$ cat config.mk
export PLATFORM = ihp-sg13g2
export DESIGN_NAME = writeback_selector
export DESIGN_NICKNAME = d
export VERILOG_FILES = /design/src/rtl/writeback_selector.sv
export SDC_FILE = /design/constraint.sdc
export NUM_CORES = 1
export LEC_CHECK = 0
export BUFFER_PORTS_ARGS = -buffer_cell sg13g2_buf_1
export CAP_MARGIN = 20
export CORE_MARGIN = 18
export CORE_UTILIZATION = 59
export CTS_BUF_LIST = sg13g2_buf_8
export DETAILED_ROUTE_END_ITERATION = 8
export GPL_TIMING_DRIVEN = 0
export PLACE_DENSITY_LB_ADDON = 0.12
export RECOVER_POWER = 100
export SLEW_MARGIN = 20
export SYNTH_ARGS = -nofsm -noshare
export SYNTH_HDL_FRONTEND = slang
export SYNTH_SLANG_ARGS = --single-unit
$ cat constraint.sdc
create_clock -name clk -period 3.5 [get_ports clk]
set_input_delay 0.175 -clock clk [delete_from_list [all_inputs] [get_ports clk]]
set_output_delay 0.175 -clock clk [all_outputs]
set_load 0.005 [all_outputs]
$ cat src/rtl/writeback_selector.sv
// Writeback selector: routes ALU, PC+4 or load data to the register-file write port.
// Loads wait in WAIT_MEM for mem_rvalid; define WB_TIMEOUT_EN to bound that wait (timeout_err).

module writeback_selector #(
   parameter int unsigned TIMEOUT_CYCLES = 255
) (
   input  logic        clk,
   input  logic        rst_n,
   input  logic        in_valid,
   output logic        in_ready,
   input  logic [1:0]  wb_type,
   input  logic [31:0] alu_result,
   input  logic [31:0] pc,
   input  logic [2:0]  load_type,
   input  logic [4:0]  rd_addr,
   input  logic [31:0] mem_rdata,
   input  logic        mem_rvalid,
   output logic        reg_we,
   output logic [4:0]  reg_waddr,
   output logic [31:0] reg_wdata,
   output logic        misalign_err,
   output logic        timeout_err
);

   localparam int unsigned DATA_W = 32;
   localparam int unsigned REG_AW = 5;

   localparam logic [1:0] WB_ALU  = 2'b00;
   localparam logic [1:0] WB_MEM  = 2'b01;
   localparam logic [1:0] WB_PC4  = 2'b10;
   localparam logic [1:0] WB_NONE = 2'b11;

   localparam logic [2:0] LT_LB  = 3'b000;
   localparam logic [2:0] LT_LH  = 3'b001;
   localparam logic [2:0] LT_LW  = 3'b010;
   localparam logic [2:0] LT_LBU = 3'b100;
   localparam logic [2:0] LT_LHU = 3'b101;

   if (TIMEOUT_CYCLES < 1 || TIMEOUT_CYCLES > 255) begin : g_bad_timeout
      $error("writeback_selector: TIMEOUT_CYCLES must be within 1..255");
   end

   typedef enum logic {
      IDLE     = 1'b0,
      WAIT_MEM = 1'b1
   } state_e;

   state_e              state_q, state_d;
   logic [1:0]          off_q, off_d;
   logic [2:0]          lt_q, lt_d;
   logic [REG_AW-1:0]   rd_q, rd_d;
   logic                reg_we_q, reg_we_d;
   logic [REG_AW-1:0]   reg_waddr_q, reg_waddr_d;
   logic [DATA_W-1:0]   reg_wdata_q, reg_wdata_d;
   logic                misalign_q, misalign_d;

`ifdef WB_TIMEOUT_EN
   localparam int unsigned CNT_W = 8;
   localparam logic [CNT_W-1:0] CNT_LAST = CNT_W'(TIMEOUT_CYCLES - 1);

   logic [CNT_W-1:0]    cnt_q, cnt_d;
   logic                timeout_q, timeout_d;
`endif

   logic                misaligned_c;
   logic [7:0]          byte_c;
   logic [15:0]         half_c;
   logic [DATA_W-1:0]   load_data_c;

   // Alignment of an incoming load: halfwords need even offsets, words (and reserved codes) offset 0
   always_comb begin
      misaligned_c = 1'b0;
      case (load_type)
         LT_LB, LT_LBU: misaligned_c = 1'b0;
         LT_LH, LT_LHU: misaligned_c = alu_result[0];
         LT_LW:         misaligned_c = |alu_result[1:0];
         default:       misaligned_c = |alu_result[1:0];
      endcase
   end

   // Lane selection and extension of the returned load word
   always_comb begin
      byte_c = 8'h00;
      case (off_q)
         2'd0:    byte_c = mem_rdata[7:0];
         2'd1:    byte_c = mem_rdata[15:8];
         2'd2:    byte_c = mem_rdata[23:16];
         default: byte_c = mem_rdata[31:24];
      endcase
      half_c = off_q[1] ? mem_rdata[31:16] : mem_rdata[15:0];

      load_data_c = mem_rdata;
      case (lt_q)
         LT_LB:   load_data_c = {{24{byte_c[7]}}, byte_c};
         LT_LBU:  load_data_c = {24'h000000, byte_c};
         LT_LH:   load_data_c = {{16{half_c[15]}}, half_c};
         LT_LHU:  load_data_c = {16'h0000, half_c};
         LT_LW:   load_data_c = mem_rdata;
         default: load_data_c = mem_rdata;
      endcase
   end

   assign in_ready = (state_q == IDLE);

   // Next-state and registered-output decode
   always_comb begin
      state_d     = state_q;
      off_d       = off_q;
      lt_d        = lt_q;
      rd_d        = rd_q;
      reg_we_d    = 1'b0;
      reg_waddr_d = reg_waddr_q;
      reg_wdata_d = reg_wdata_q;
      misalign_d  = 1'b0;
`ifdef WB_TIMEOUT_EN
      cnt_d       = cnt_q;
      timeout_d   = 1'b0;
`endif

      case (state_q)
         IDLE: begin
            if (in_valid) begin
               case (wb_type)
                  WB_ALU: begin
                     if (rd_addr != '0) begin
                        reg_we_d    = 1'b1;
                        reg_waddr_d = rd_addr;
                        reg_wdata_d = alu_result;
                     end
                  end
                  WB_PC4: begin
                     if (rd_addr != '0) begin
                        reg_we_d    = 1'b1;
                        reg_waddr_d = rd_addr;
                        reg_wdata_d = pc + 32'd4;
                     end
                  end
                  WB_MEM: begin
                     if (misaligned_c) begin
                        misalign_d = 1'b1;
                     end else begin
                        off_d   = alu_result[1:0];
                        lt_d    = load_type;
                        rd_d    = rd_addr;
                        state_d = WAIT_MEM;
`ifdef WB_TIMEOUT_EN
                        cnt_d   = '0;
`endif
                     end
                  end
                  WB_NONE: ;
                  default: ;
               endcase
            end
         end

         WAIT_MEM: begin
            if (mem_rvalid) begin
               state_d = IDLE;
               if (rd_q != '0) begin
                  reg_we_d    = 1'b1;
                  reg_waddr_d = rd_q;
                  reg_wdata_d = load_data_c;
               end
`ifdef WB_TIMEOUT_EN
            end else if (cnt_q == CNT_LAST) begin
               state_d   = IDLE;
               timeout_d = 1'b1;
            end else begin
               cnt_d = cnt_q + CNT_W'(1);
`endif
            end
         end

         default: state_d = IDLE;
      endcase
   end

   always_ff @(posedge clk or negedge rst_n) begin
      if (!rst_n) begin
         state_q     <= IDLE;
         off_q       <= '0;
         lt_q        <= '0;
         rd_q        <= '0;
         reg_we_q    <= 1'b0;
         reg_waddr_q <= '0;
         reg_wdata_q <= '0;
         misalign_q  <= 1'b0;
      end else begin
         state_q     <= state_d;
         off_q       <= off_d;
         lt_q        <= lt_d;
         rd_q        <= rd_d;
         reg_we_q    <= reg_we_d;
         reg_waddr_q <= reg_waddr_d;
         reg_wdata_q <= reg_wdata_d;
         misalign_q  <= misalign_d;
      end
   end

`ifdef WB_TIMEOUT_EN
   always_ff @(posedge clk or negedge rst_n) begin
      if (!rst_n) begin
         cnt_q     <= '0;
         timeout_q <= 1'b0;
      end else begin
         cnt_q     <= cnt_d;
         timeout_q <= timeout_d;
      end
   end

   assign timeout_err = timeout_q;
`else
   assign timeout_err = 1'b0;
`endif

   assign reg_we       = reg_we_q;
   assign reg_waddr    = reg_waddr_q;
   assign reg_wdata    = reg_wdata_q;
   assign misalign_err = misalign_q;

endmodule

==> results.md, run 1 <==
| Quantity | Reported |
| --- | --- |
| Count of endpoints failing setup in the final report | 0 |
| Number of placement rows | 29 |
| Initial antenna violation count | 0 |
| Cell class contributing the biggest share of worst-path delay | buffers and inverters |
| Number of max-fanout violations in the final report | 0 |
| Status | finished, final reports clean |
| X dimension of the die | 149 um |
| Area added between synthesis and finish | 20.5% |
| Actual slew at the worst max-slew pin | 0.454 ns |
| Post-synthesis instance total | 543 |
| Switching share of power | 27.7% |
| Worst setup skew after layout | 0.00405 ns |
| Cells on Worst Hold Path | 2 |
| Clock transition at path regs | 0.04 ns |
| Max stage delay on crit path | 0.24 ns |
| Final cell area excluding filler cells | 9030 um^2 |
| Largest cells by area after synthesis | sg13g2_dfrbpq_1, sg13g2_mux2_1, sg13g2_nand2_1, sg13g2_o21ai_1, sg13g2_nand3_1 |
| Resized Gates After CTS | 0 |
| Clock network power share | 18.1% |
| Non-Filler Instances | 747 |
| Startpoint type of the worst setup path | flop |
| Detailed placer's ending HPWL | 18900 um |
| WL final | 22400 um |
| Die outline height | 149 um |
| DR DRC count | 0 |
| RSZ-0062 raised after global routing | no |
| Post-route core utilization | 73.4% |
| Critical path peak fanout | 8 |
| Nets | 853 |
| Mapped Nets | 653 |
| Internal power summed over all cells | 0.00141 W |
| Slew Limit Headroom | 81.9% |
| Endpoint class of the critical path | output port |
| Most common cell in the netlist | sg13g2_nand2_1 |
| All-Layer GR Usage | 13.9% |
| Unique cell type count in the Yosys netlist | 34 |
| Series of cell instances along the critical path | dlygate4sd2_1 > buf_1 > inv_1 > buf_1 > buf_1 > buf_1 > buf_1 > buf_1 |
| TritonRoute pass-1 iters | 5 |
| Required time reported for the critical path endpoint | 3.32 ns |
| Min-delay src | load_type[2] |
| Die ar. | 22100 um^2 |
| Area of the mapped netlist | 7500 um^2 |
| Most used flip-flop cell after synthesis | sg13g2_dfrbpq_1 |
| Worst endpoint data arrival time | 1.79 ns |
| Hold crit path type | in -> reg |
| Vias in the first global route | 4809 |
| Post-route antenna net violation count | 0 |
| Average detailed-routed wire length per instance | 30.0 um |
| Total count of max-transition violations in the final report | 0 |
| Global placer's final weighted congestion | 0.569 |
| Reg-to-reg critical path startpoint | state_q |
| Maximum count of clock buffers along a single path | 2 |
| Max Clock Freq | 509 MHz |
| List of most frequent post-synthesis cells | sg13g2_nand2_1, sg13g2_dfrbpq_1, sg13g2_o21ai_1 |
| Fillers | 631 |
| Critical path class | reg -> out |
| Post-route setup TNS | 0 ns |
| Leakage power | 245 nW |
| Layout cell share with drive strength beyond 1 | 4.02% |
| Area share of the largest cell type after synthesis | 32.7% |
| Hold EP | lt_q[2] |
| Final critical-path share of the clock period | 56.1% |
| Sinks on Clock Net | 50 |
| Detailed router's first-iteration violation count | 509 |
| Vias | 4977 |
| Number of ports placed on the die boundary | 151 |
| Net switching power of the design | 0.000538 W |
| Post-route minimum period | 1.96 ns |
| Library cell with the largest summed area after synthesis | sg13g2_dfrbpq_1 |
| Post-CTS Repair Setup Buffers | 0 |
| Count of buffers inserted at the top-level ports | 147 |
| CTS root buffer | sg13g2_buf_8 |
| CTS H-tree lvls | 3 |
| Vias per cell | 6.66 |
| Antenna diode instance count | 0 |
| Total number of tap cells | 0 |
| Global-route wire length before repair | 33800 um |
| Destination of the worst register-to-register timing path | reg_wdata[6] |
| Worst-Skew Late Latency | 0.18 ns |
| Worst path depth | 8 |
| Placed cells | 732 |
| Crit path max-delay cell type | sg13g2_buf_1 |
| Largest net degree at the start of global routing | 9 |
| Length in cells of the worst reg-to-reg path | 9 |
| Core outline area | 12300 um^2 |
| Cell area reported after detailed placement | 8870 um^2 |
| Register bit count reported by yosys | 50 |
| Sequential share of power | 51.8% |
| Buf/Inv on CP | 8 |
| IR Drop Worst-Case VDD | 4540 uV |
| Share of synthesized area occupied by flip-flops and latches | 32.7% |
| Max-capacitance violation count | 0 |
| Worst path most repeated cell | sg13g2_buf_1 |
| Count of warnings emitted by yosys | 1 |
| Power density relative to cell area | 215 nW/um^2 |
| Relative contribution of combinational cells to total power | 30.1% |
| Effective utilization at floorplan | 60.9% |
| Worst setup slack for register-to-register paths | 1.55 ns |
| Number of hold-repair buffers added at the cts stage | 0 |
| Mean instance size in the synthesized netlist | 13.8 um^2 |
| Overall overflow remaining after global route | 0 |
| TritonCTS clock tree | built |
| Final-report hold violation count | 0 |
| Total clock buffers created by CTS | 9 |
[through the flow]
stage | total power, W | setup slack [ns] | hold slack, ns
floorplan | 0.00135 | 2.28 | 0.249
global placement | 0.00155 | 1.84 | 0.269
detailed placement | 0.00160 | 1.78 | 0.274
CTS | 0.00195 | 1.75 | 0.183
global route | 0.00203 | 1.45 | 0.171
finish | 0.00194 | 1.54 | 0.192
[state kept, by name, summed over array words and instances (netlist names)]
signal,count
misalign_err,1
reg_we,1
reg_waddr,5
state_q,1
reg_wdata,32
off_q,2
rd_q,5
lt_q,3
[worst max path at each step]
stage	startpoint	end	slack, ns
global placement	rst_n	reg_wdata[26]	1.84
floorplan	pc[2]	reg_wdata[24]	2.28
detailed placement	wb_type[0]	reg_wdata[12]	1.78
CTS	state_q	in_ready	1.75
global route	state_q	in_ready	1.45
finish	state_q	in_ready	1.54
[cells in the final DEF (no fill, tap or decap), drive strengths merged, types with 5 or more instances in the layout]
cell    count
dfrbpq     50
nor2       38
nand2      68
buf       243
nand2b     15
a22oi      11
nor2b      13
nor3       13
and2       27
nand3b      8
a21o       17
xnor2       6
a221oi     22
nand4      16
inv        25
nand3      41
o21ai      43
xor2        5
nor4        8
a21oi      29
or4         5
mux2       30
[metal layers]
layer	share of wire (%)	wire length [um]	track usage, %	vias up
Metal4	9.0	2020	0.923	8
Metal3	45	10200	21.7	335
Metal2	45	10200	34.4	2257
Metal1	-	-	-	2377
Metal5	0.19	42	0	-
[power groups by stage]
| stage | Combinational, W | Sequential [W] | Clock (W) |
|---|---|---|---|
| 2_1_floorplan | 0.000343 | 0.00101 | 0 |
| 3_3_place_gp | 0.000542 | 0.00101 | 0 |
| 3_5_place_dp | 0.000582 | 0.00101 | 0 |
| 4_1_cts | 0.000586 | 0.00101 | 0.000355 |
| 5_1_grt | 0.000639 | 0.00102 | 0.000376 |
| 6_report | 0.000585 | 0.00101 | 0.000352 |
[kinds of logic after synthesis]
family,after synthesis,share of synthesized area (%)
mux,32,8.28
flops,50,32.7
xor+xnor,11,2.13
other cells,1,0.0968
buf+inv,65,8.06
simple gates,262,31.3
compound gates,122,17.4
[layout make-up]
class	instances	area, um^2	share of cell area, %
Inverter	19	103	1.14
Tie cell	1	7.26	0.0803
Buffer	46	423	4.68
Timing Repair Buffer	189	1370	15.2
Clock buffer	9	212	2.35
Clock inverter	6	32.7	0.362
Multi-Input combinational cell	427	4430	49.1
Sequential cell	50	2450	27.1
No activity file was read; power rests on OpenSTA's default activity.
==> inputs of run 2 (changes only) <==
Settings changed: CORE_UTILIZATION 59 to 54.
Clock period 3.5 ns to 1.98 ns, I/O delays scaled along.
==> results.md, run 2 (same netlist as run 1, synthesis figures left out) <==
| Quantity | Reported |
| --- | --- |
| Status | finished, final reports clean |
| TritonCTS clock tree | built |
| CTS root buffer | sg13g2_buf_8 |
| TritonRoute pass-1 iters | 5 |
| Required time reported for the critical path endpoint | 2.04 ns |
| Die ar. | 23700 um^2 |
| WL Metal3 | 10100 um |
| Detailed router's first-iteration violation count | 474 |
| Sinks on Clock Net | 50 |
| WL final | 22900 um |
| Global placer's final weighted congestion | 0.560 |
| All-Layer GR Usage | 13.4% |
| Final critical-path share of the clock period | 89.4% |
| Area used by multi-input combinational logic | 4430 um^2 |
| Clock transition at path regs | 0.03 ns |
| Post-route core utilization | 68.0% |
| Slew Limit Headroom | 83.9% |
| Antenna diode instance count | 0 |
| Maximum count of clock buffers along a single path | 2 |
| Vias in the first global route | 4879 |
| Count of buffers inserted at the top-level ports | 147 |
| Internal power summed over all cells | 0.00248 W |
| Worst endpoint data arrival time | 1.83 ns |
| Max-capacitance violation count | 0 |
| Endpoint class of the critical path | flop |
| X dimension of the die | 154 um |
| CTS H-tree lvls | 3 |
| Critical path peak fanout | 8 |
| Sequential share of power | 51.7% |
| Effective utilization at floorplan | 56.4% |
| Total count of max-transition violations in the final report | 0 |
| Layout cell share with drive strength beyond 1 | 4.02% |
| Vias | 4896 |
| Total clock buffers created by CTS | 9 |
| Max Clock Freq | 565 MHz |
| Final-report hold violation count | 0 |
| Largest net degree at the start of global routing | 9 |
| Post-route minimum period | 1.77 ns |
| Power density relative to cell area | 381 nW/um^2 |
| Worst setup skew after layout | 0.00543 ns |
| Area taken by flip-flops and latches | 2450 um^2 |
| Actual slew at the worst max-slew pin | 0.405 ns |
| DR DRC count | 0 |
| Startpoint type of the worst setup path | flop |
| Detailed placer's ending HPWL | 19200 um |
| Vias per cell | 6.56 |
| Count of endpoints failing setup in the final report | 0 |
| Overall overflow remaining after global route | 0 |
| Number of max-fanout violations in the final report | 0 |
| Leakage power | 307 nW |
| DR WL Metal4 | 1720 um |
| Post-CTS Repair Setup Buffers | 0 |
| Net switching power of the design | 0.000959 W |
| Number of ports placed on the die boundary | 151 |
| Flip-flop count of the largest register after layout | 32 |
| Worst-Skew Late Latency | 0.18 ns |
| Clock network power share | 18.5% |
| IR Drop Worst-Case VDD | 16000 uV |
| Global-route wire length before repair | 35200 um |
| Total number of tap cells | 0 |
| Critical path class | reg -> reg |
| Relative contribution of combinational cells to total power | 29.9% |
| Fillers | 716 |
| Resized Gates After CTS | 0 |
| Post-route antenna net violation count | 0 |
| Post-route setup TNS | 0 ns |
| Number of placement rows | 30 |
| Nets | 852 |
| Most common cell after layout, fill and taps aside | sg13g2_buf_1 |
| Core outline area | 13300 um^2 |
| Average detailed-routed wire length per instance | 30.7 um |
| Initial antenna violation count | 0 |
| Most frequent cells in the layout | sg13g2_buf_1, sg13g2_nand2_1, sg13g2_dfrbpq_1 |
| Die outline height | 154 um |
| Switching share of power | 27.8% |
| Hold crit path type | in -> reg |
| Area added between synthesis and finish | 20.4% |
| RSZ-0062 raised after global routing | no |
| Number of hold-repair buffers added at the cts stage | 0 |
| Post-route Metal2 wirelength | 10900 um |
==> run 2: metal layers <==
metal	share of wire (%)	up-vias	global-route usage (%)
Metal4	7.5	10	1.09
Metal5	0.59	-	0.300
Metal1	-	2368	-
Metal2	48	2241	33.6
Metal3	44	277	20.3
==> run 2: power by group through the flow <==
| stage | combinational (W) | clock [W] | sequential, W |
|---|---|---|---|
| after floorplan | 0.000605 | 0 | 0.00178 |
| after global placement | 0.000964 | 0 | 0.00178 |
| after detailed placement | 0.00103 | 0 | 0.00179 |
| after CTS | 0.00104 | 0.000644 | 0.00178 |
| after global routing | 0.00114 | 0.000686 | 0.00180 |
| final | 0.00103 | 0.000636 | 0.00178 |
==> run 2: worst max-delay path, stage by stage, from the launching register on <==
cell and delay, ns:
sg13g2_dfrbpq_1 0.17, sg13g2_buf_4 0.07, sg13g2_buf_1 0.13, sg13g2_inv_1 0.18
sg13g2_buf_1 0.18, sg13g2_buf_1 0.21, sg13g2_buf_1 0.14, sg13g2_buf_1 0.22
sg13g2_a221oi_1 0.19, sg13g2_a21o_1 0.15
==> run 2: final timing paths <==
check,from,end,slack [ns],cells after the start
worst max-delay path,state_q,reg_wdata[4],0.21,9
worst min-delay path,in_valid,misalign_err,0.11,3
worst max register to register,state_q,reg_wdata[4],0.21,9
worst min register to register,reg_waddr[2],reg_waddr[2],0.28,2
max in group asynchronous,rst_n,rd_q[0],1.01,4
min in group asynchronous,rst_n,reg_wdata[9],0.29,2
==> run 2: per-stage QoR <==
stage	power (W)	cells	setup slack [ns]	instance area (um^2)	hold WS, ns
floorplan	0.00239	543	0.841	7500	0.173
global placement	0.00275	690	0.375	8560	0.269
detailed placement	0.00282	731	0.241	8860	0.274
CTS	0.00346	746	0.232	9100	0.104
global route	0.00362	746	0.0445	9020	0.100
finish	0.00344	746	0.210	9020	0.112
==> run 2: layout make-up <==
cell class / instances / share of cell area [%]
tie cells: 1 / 0.0804
inverters: 19 / 1.17
repair buffers: 188 / 15.1
clock buffers: 9 / 2.35
flip-flops and latches: 50 / 27.1
clock inverters: 6 / 0.362
plain buffers: 46 / 4.64
multi-input cells: 427 / 49.1
==> inputs of run 3 (changes only) <==
Settings changed: RECOVER_POWER 100 to 25, SLEW_MARGIN 20 to 25.
==> results.md, run 3 (same netlist as run 1, synthesis figures left out) <==
| Quantity | Reported |
| --- | --- |
| Status | finished, final reports clean |
| Hold crit path type | in -> reg |
| Global-route wire length before repair | 35200 um |
| Detailed placer's ending HPWL | 19200 um |
| Max Clock Freq | 572 MHz |
| Vias | 4904 |
| Most frequent cells in the layout | sg13g2_buf_1, sg13g2_nand2_1, sg13g2_dfrbpq_1 |
| Post-route minimum period | 1.75 ns |
| Post-route antenna net violation count | 0 |
| Largest net degree at the start of global routing | 9 |
| Startpoint type of the worst setup path | flop |
| Actual slew at the worst max-slew pin | 0.471 ns |
| CTS root buffer | sg13g2_buf_8 |
| Area used by multi-input combinational logic | 4430 um^2 |
| Nets | 852 |
| Critical path class | reg -> reg |
| Vias in the first global route | 4879 |
| Smallest setup slack after layout | 0.231 ns |
| Global placer's final weighted congestion | 0.560 |
| Antenna diode instance count | 0 |
| Number of placement rows | 30 |
| Die outline height | 154 um |
| TritonCTS clock tree | built |
| Placed cells | 731 |
| All-Layer GR Usage | 13.4% |
| Number of ports placed on the die boundary | 151 |
| Initial antenna violation count | 0 |
| Effective utilization at floorplan | 56.4% |
| Worst-Skew Late Latency | 0.18 ns |
| Number of max-fanout violations in the final report | 0 |
| Final critical-path share of the clock period | 88.3% |
| Maximum count of clock buffers along a single path | 2 |
| Area taken by flip-flops and latches | 2450 um^2 |
| Overall overflow remaining after global route | 0 |
| Final-report hold violation count | 0 |
| Post-route core utilization | 68.6% |
| Layout cell share with drive strength beyond 1 | 5.63% |
| Total clock buffers created by CTS | 9 |
| Total count of max-transition violations in the final report | 0 |
| Series of cell instances along the critical path | buf_4 > buf_1 > inv_1 > buf_2 > buf_1 > buf_1 > buf_1 > a221oi_1 > a21o_1 |
| Sinks on Clock Net | 50 |
| Count of buffers inserted at the top-level ports | 147 |
| Required time reported for the critical path endpoint | 2.04 ns |
| IR Drop Worst-Case VDD | 15600 uV |
| Die ar. | 23700 um^2 |
| Vias per cell | 6.57 |
| Power density relative to cell area | 381 nW/um^2 |
| Clock transition at path regs | 0.03 ns |
| DR DRC count | 0 |
| Critical path peak fanout | 8 |
| Detailed router's first-iteration violation count | 456 |
| Worst setup slack for register-to-register paths | 0.23 ns |
| Post-CTS Repair Setup Buffers | 0 |
| RSZ-0062 raised after global routing | no |
| Post-route setup TNS | 0 ns |
| Overall Power | 0.00347 W |
| Number of hold-repair buffers added at the cts stage | 0 |
| Most common cell after layout, fill and taps aside | sg13g2_buf_1 |
| Non-Filler Instances | 746 |
| Slew Limit Headroom | 81.2% |
| Max stage delay on crit path | 0.27 ns |
| Core outline area | 13300 um^2 |
| Flip-flop count of the largest register after layout | 32 |
| CTS H-tree lvls | 3 |
| X dimension of the die | 154 um |
| Worst endpoint data arrival time | 1.81 ns |
| Average detailed-routed wire length per instance | 30.7 um |
| Count of endpoints failing setup in the final report | 0 |
| Minimum setup slack after placement | 0.241 ns |
| Worst path most repeated cell | sg13g2_buf_1 |
| Area added between synthesis and finish | 21.5% |
| Fillers | 701 |
| TritonRoute pass-1 iters | 5 |
| Resized Gates After CTS | 0 |
| WL final | 22900 um |
| Crit path max-delay cell type | sg13g2_a221oi_1 |
| Leakage power | 306 nW |
| Endpoint class of the critical path | flop |
| Max-capacitance violation count | 0 |
| Total number of tap cells | 0 |
| Worst setup skew after layout | 0.00489 ns |
[run 3: cell count changes in the layout (fill, tap and decap cells not counted)]
cell	change
sg13g2_buf_1	-12
sg13g2_buf_2	+8
sg13g2_buf_8	+4
[run 3: report_power, final]
group / internal (W) / switching (W)
logic: 0.000460 / 0.000589
clock network: 0.000345 / 0.000293
registers: 0.00170 / 0.0000833
[run 3: layout make-up]
type / count / area share, %
plain buffers: 46 / 5.48
clock inverters: 6 / 0.359
clock buffers: 9 / 2.33
tie cells: 1 / 0.0797
inverters: 19 / 1.16
multi-input cells: 427 / 48.7
flip-flops and latches: 50 / 26.9
repair buffers: 188 / 15.0
[run 3: final timing paths]
kind                         startpoint            to  cells after the start
max                             state_q  reg_wdata[4]                      9
min                            in_valid  misalign_err                      3
max reg2reg                     state_q  reg_wdata[4]                      9
min reg2reg                reg_waddr[2]  reg_waddr[2]                      2
max in group asynchronous         rst_n       rd_q[0]                      4
min in group asynchronous         rst_n  reg_wdata[9]                      2
[run 3: worst max-delay path, delay by kind of cell, from the launching register on]
kind                   cells  cell delay [ns]
AO/OA/AOI/OAI              2             0.40
buffers and inverters      7             1.05
flip-flops                 1             0.17
[run 3: per-layer routing]
layer   up-vias  global-route usage [%]  wire length [um]  part of all wire (%)
Metal5        -                   0.300               171                  0.75
Metal4       15                    1.09              1680                   7.3
Metal3      277                    20.3             10000                    44
Metal2     2245                    33.6             11000                    48
Metal1     2367                       -                 -                     -
[run 3: per-stage QoR]
step	area (um^2)	hold WS, ns
6_report	9100	0.115
3_3_place_gp	8560	0.269
5_1_grt	9100	0.100
4_1_cts	9100	0.104
3_5_place_dp	8860	0.274
2_1_floorplan	7500	0.173
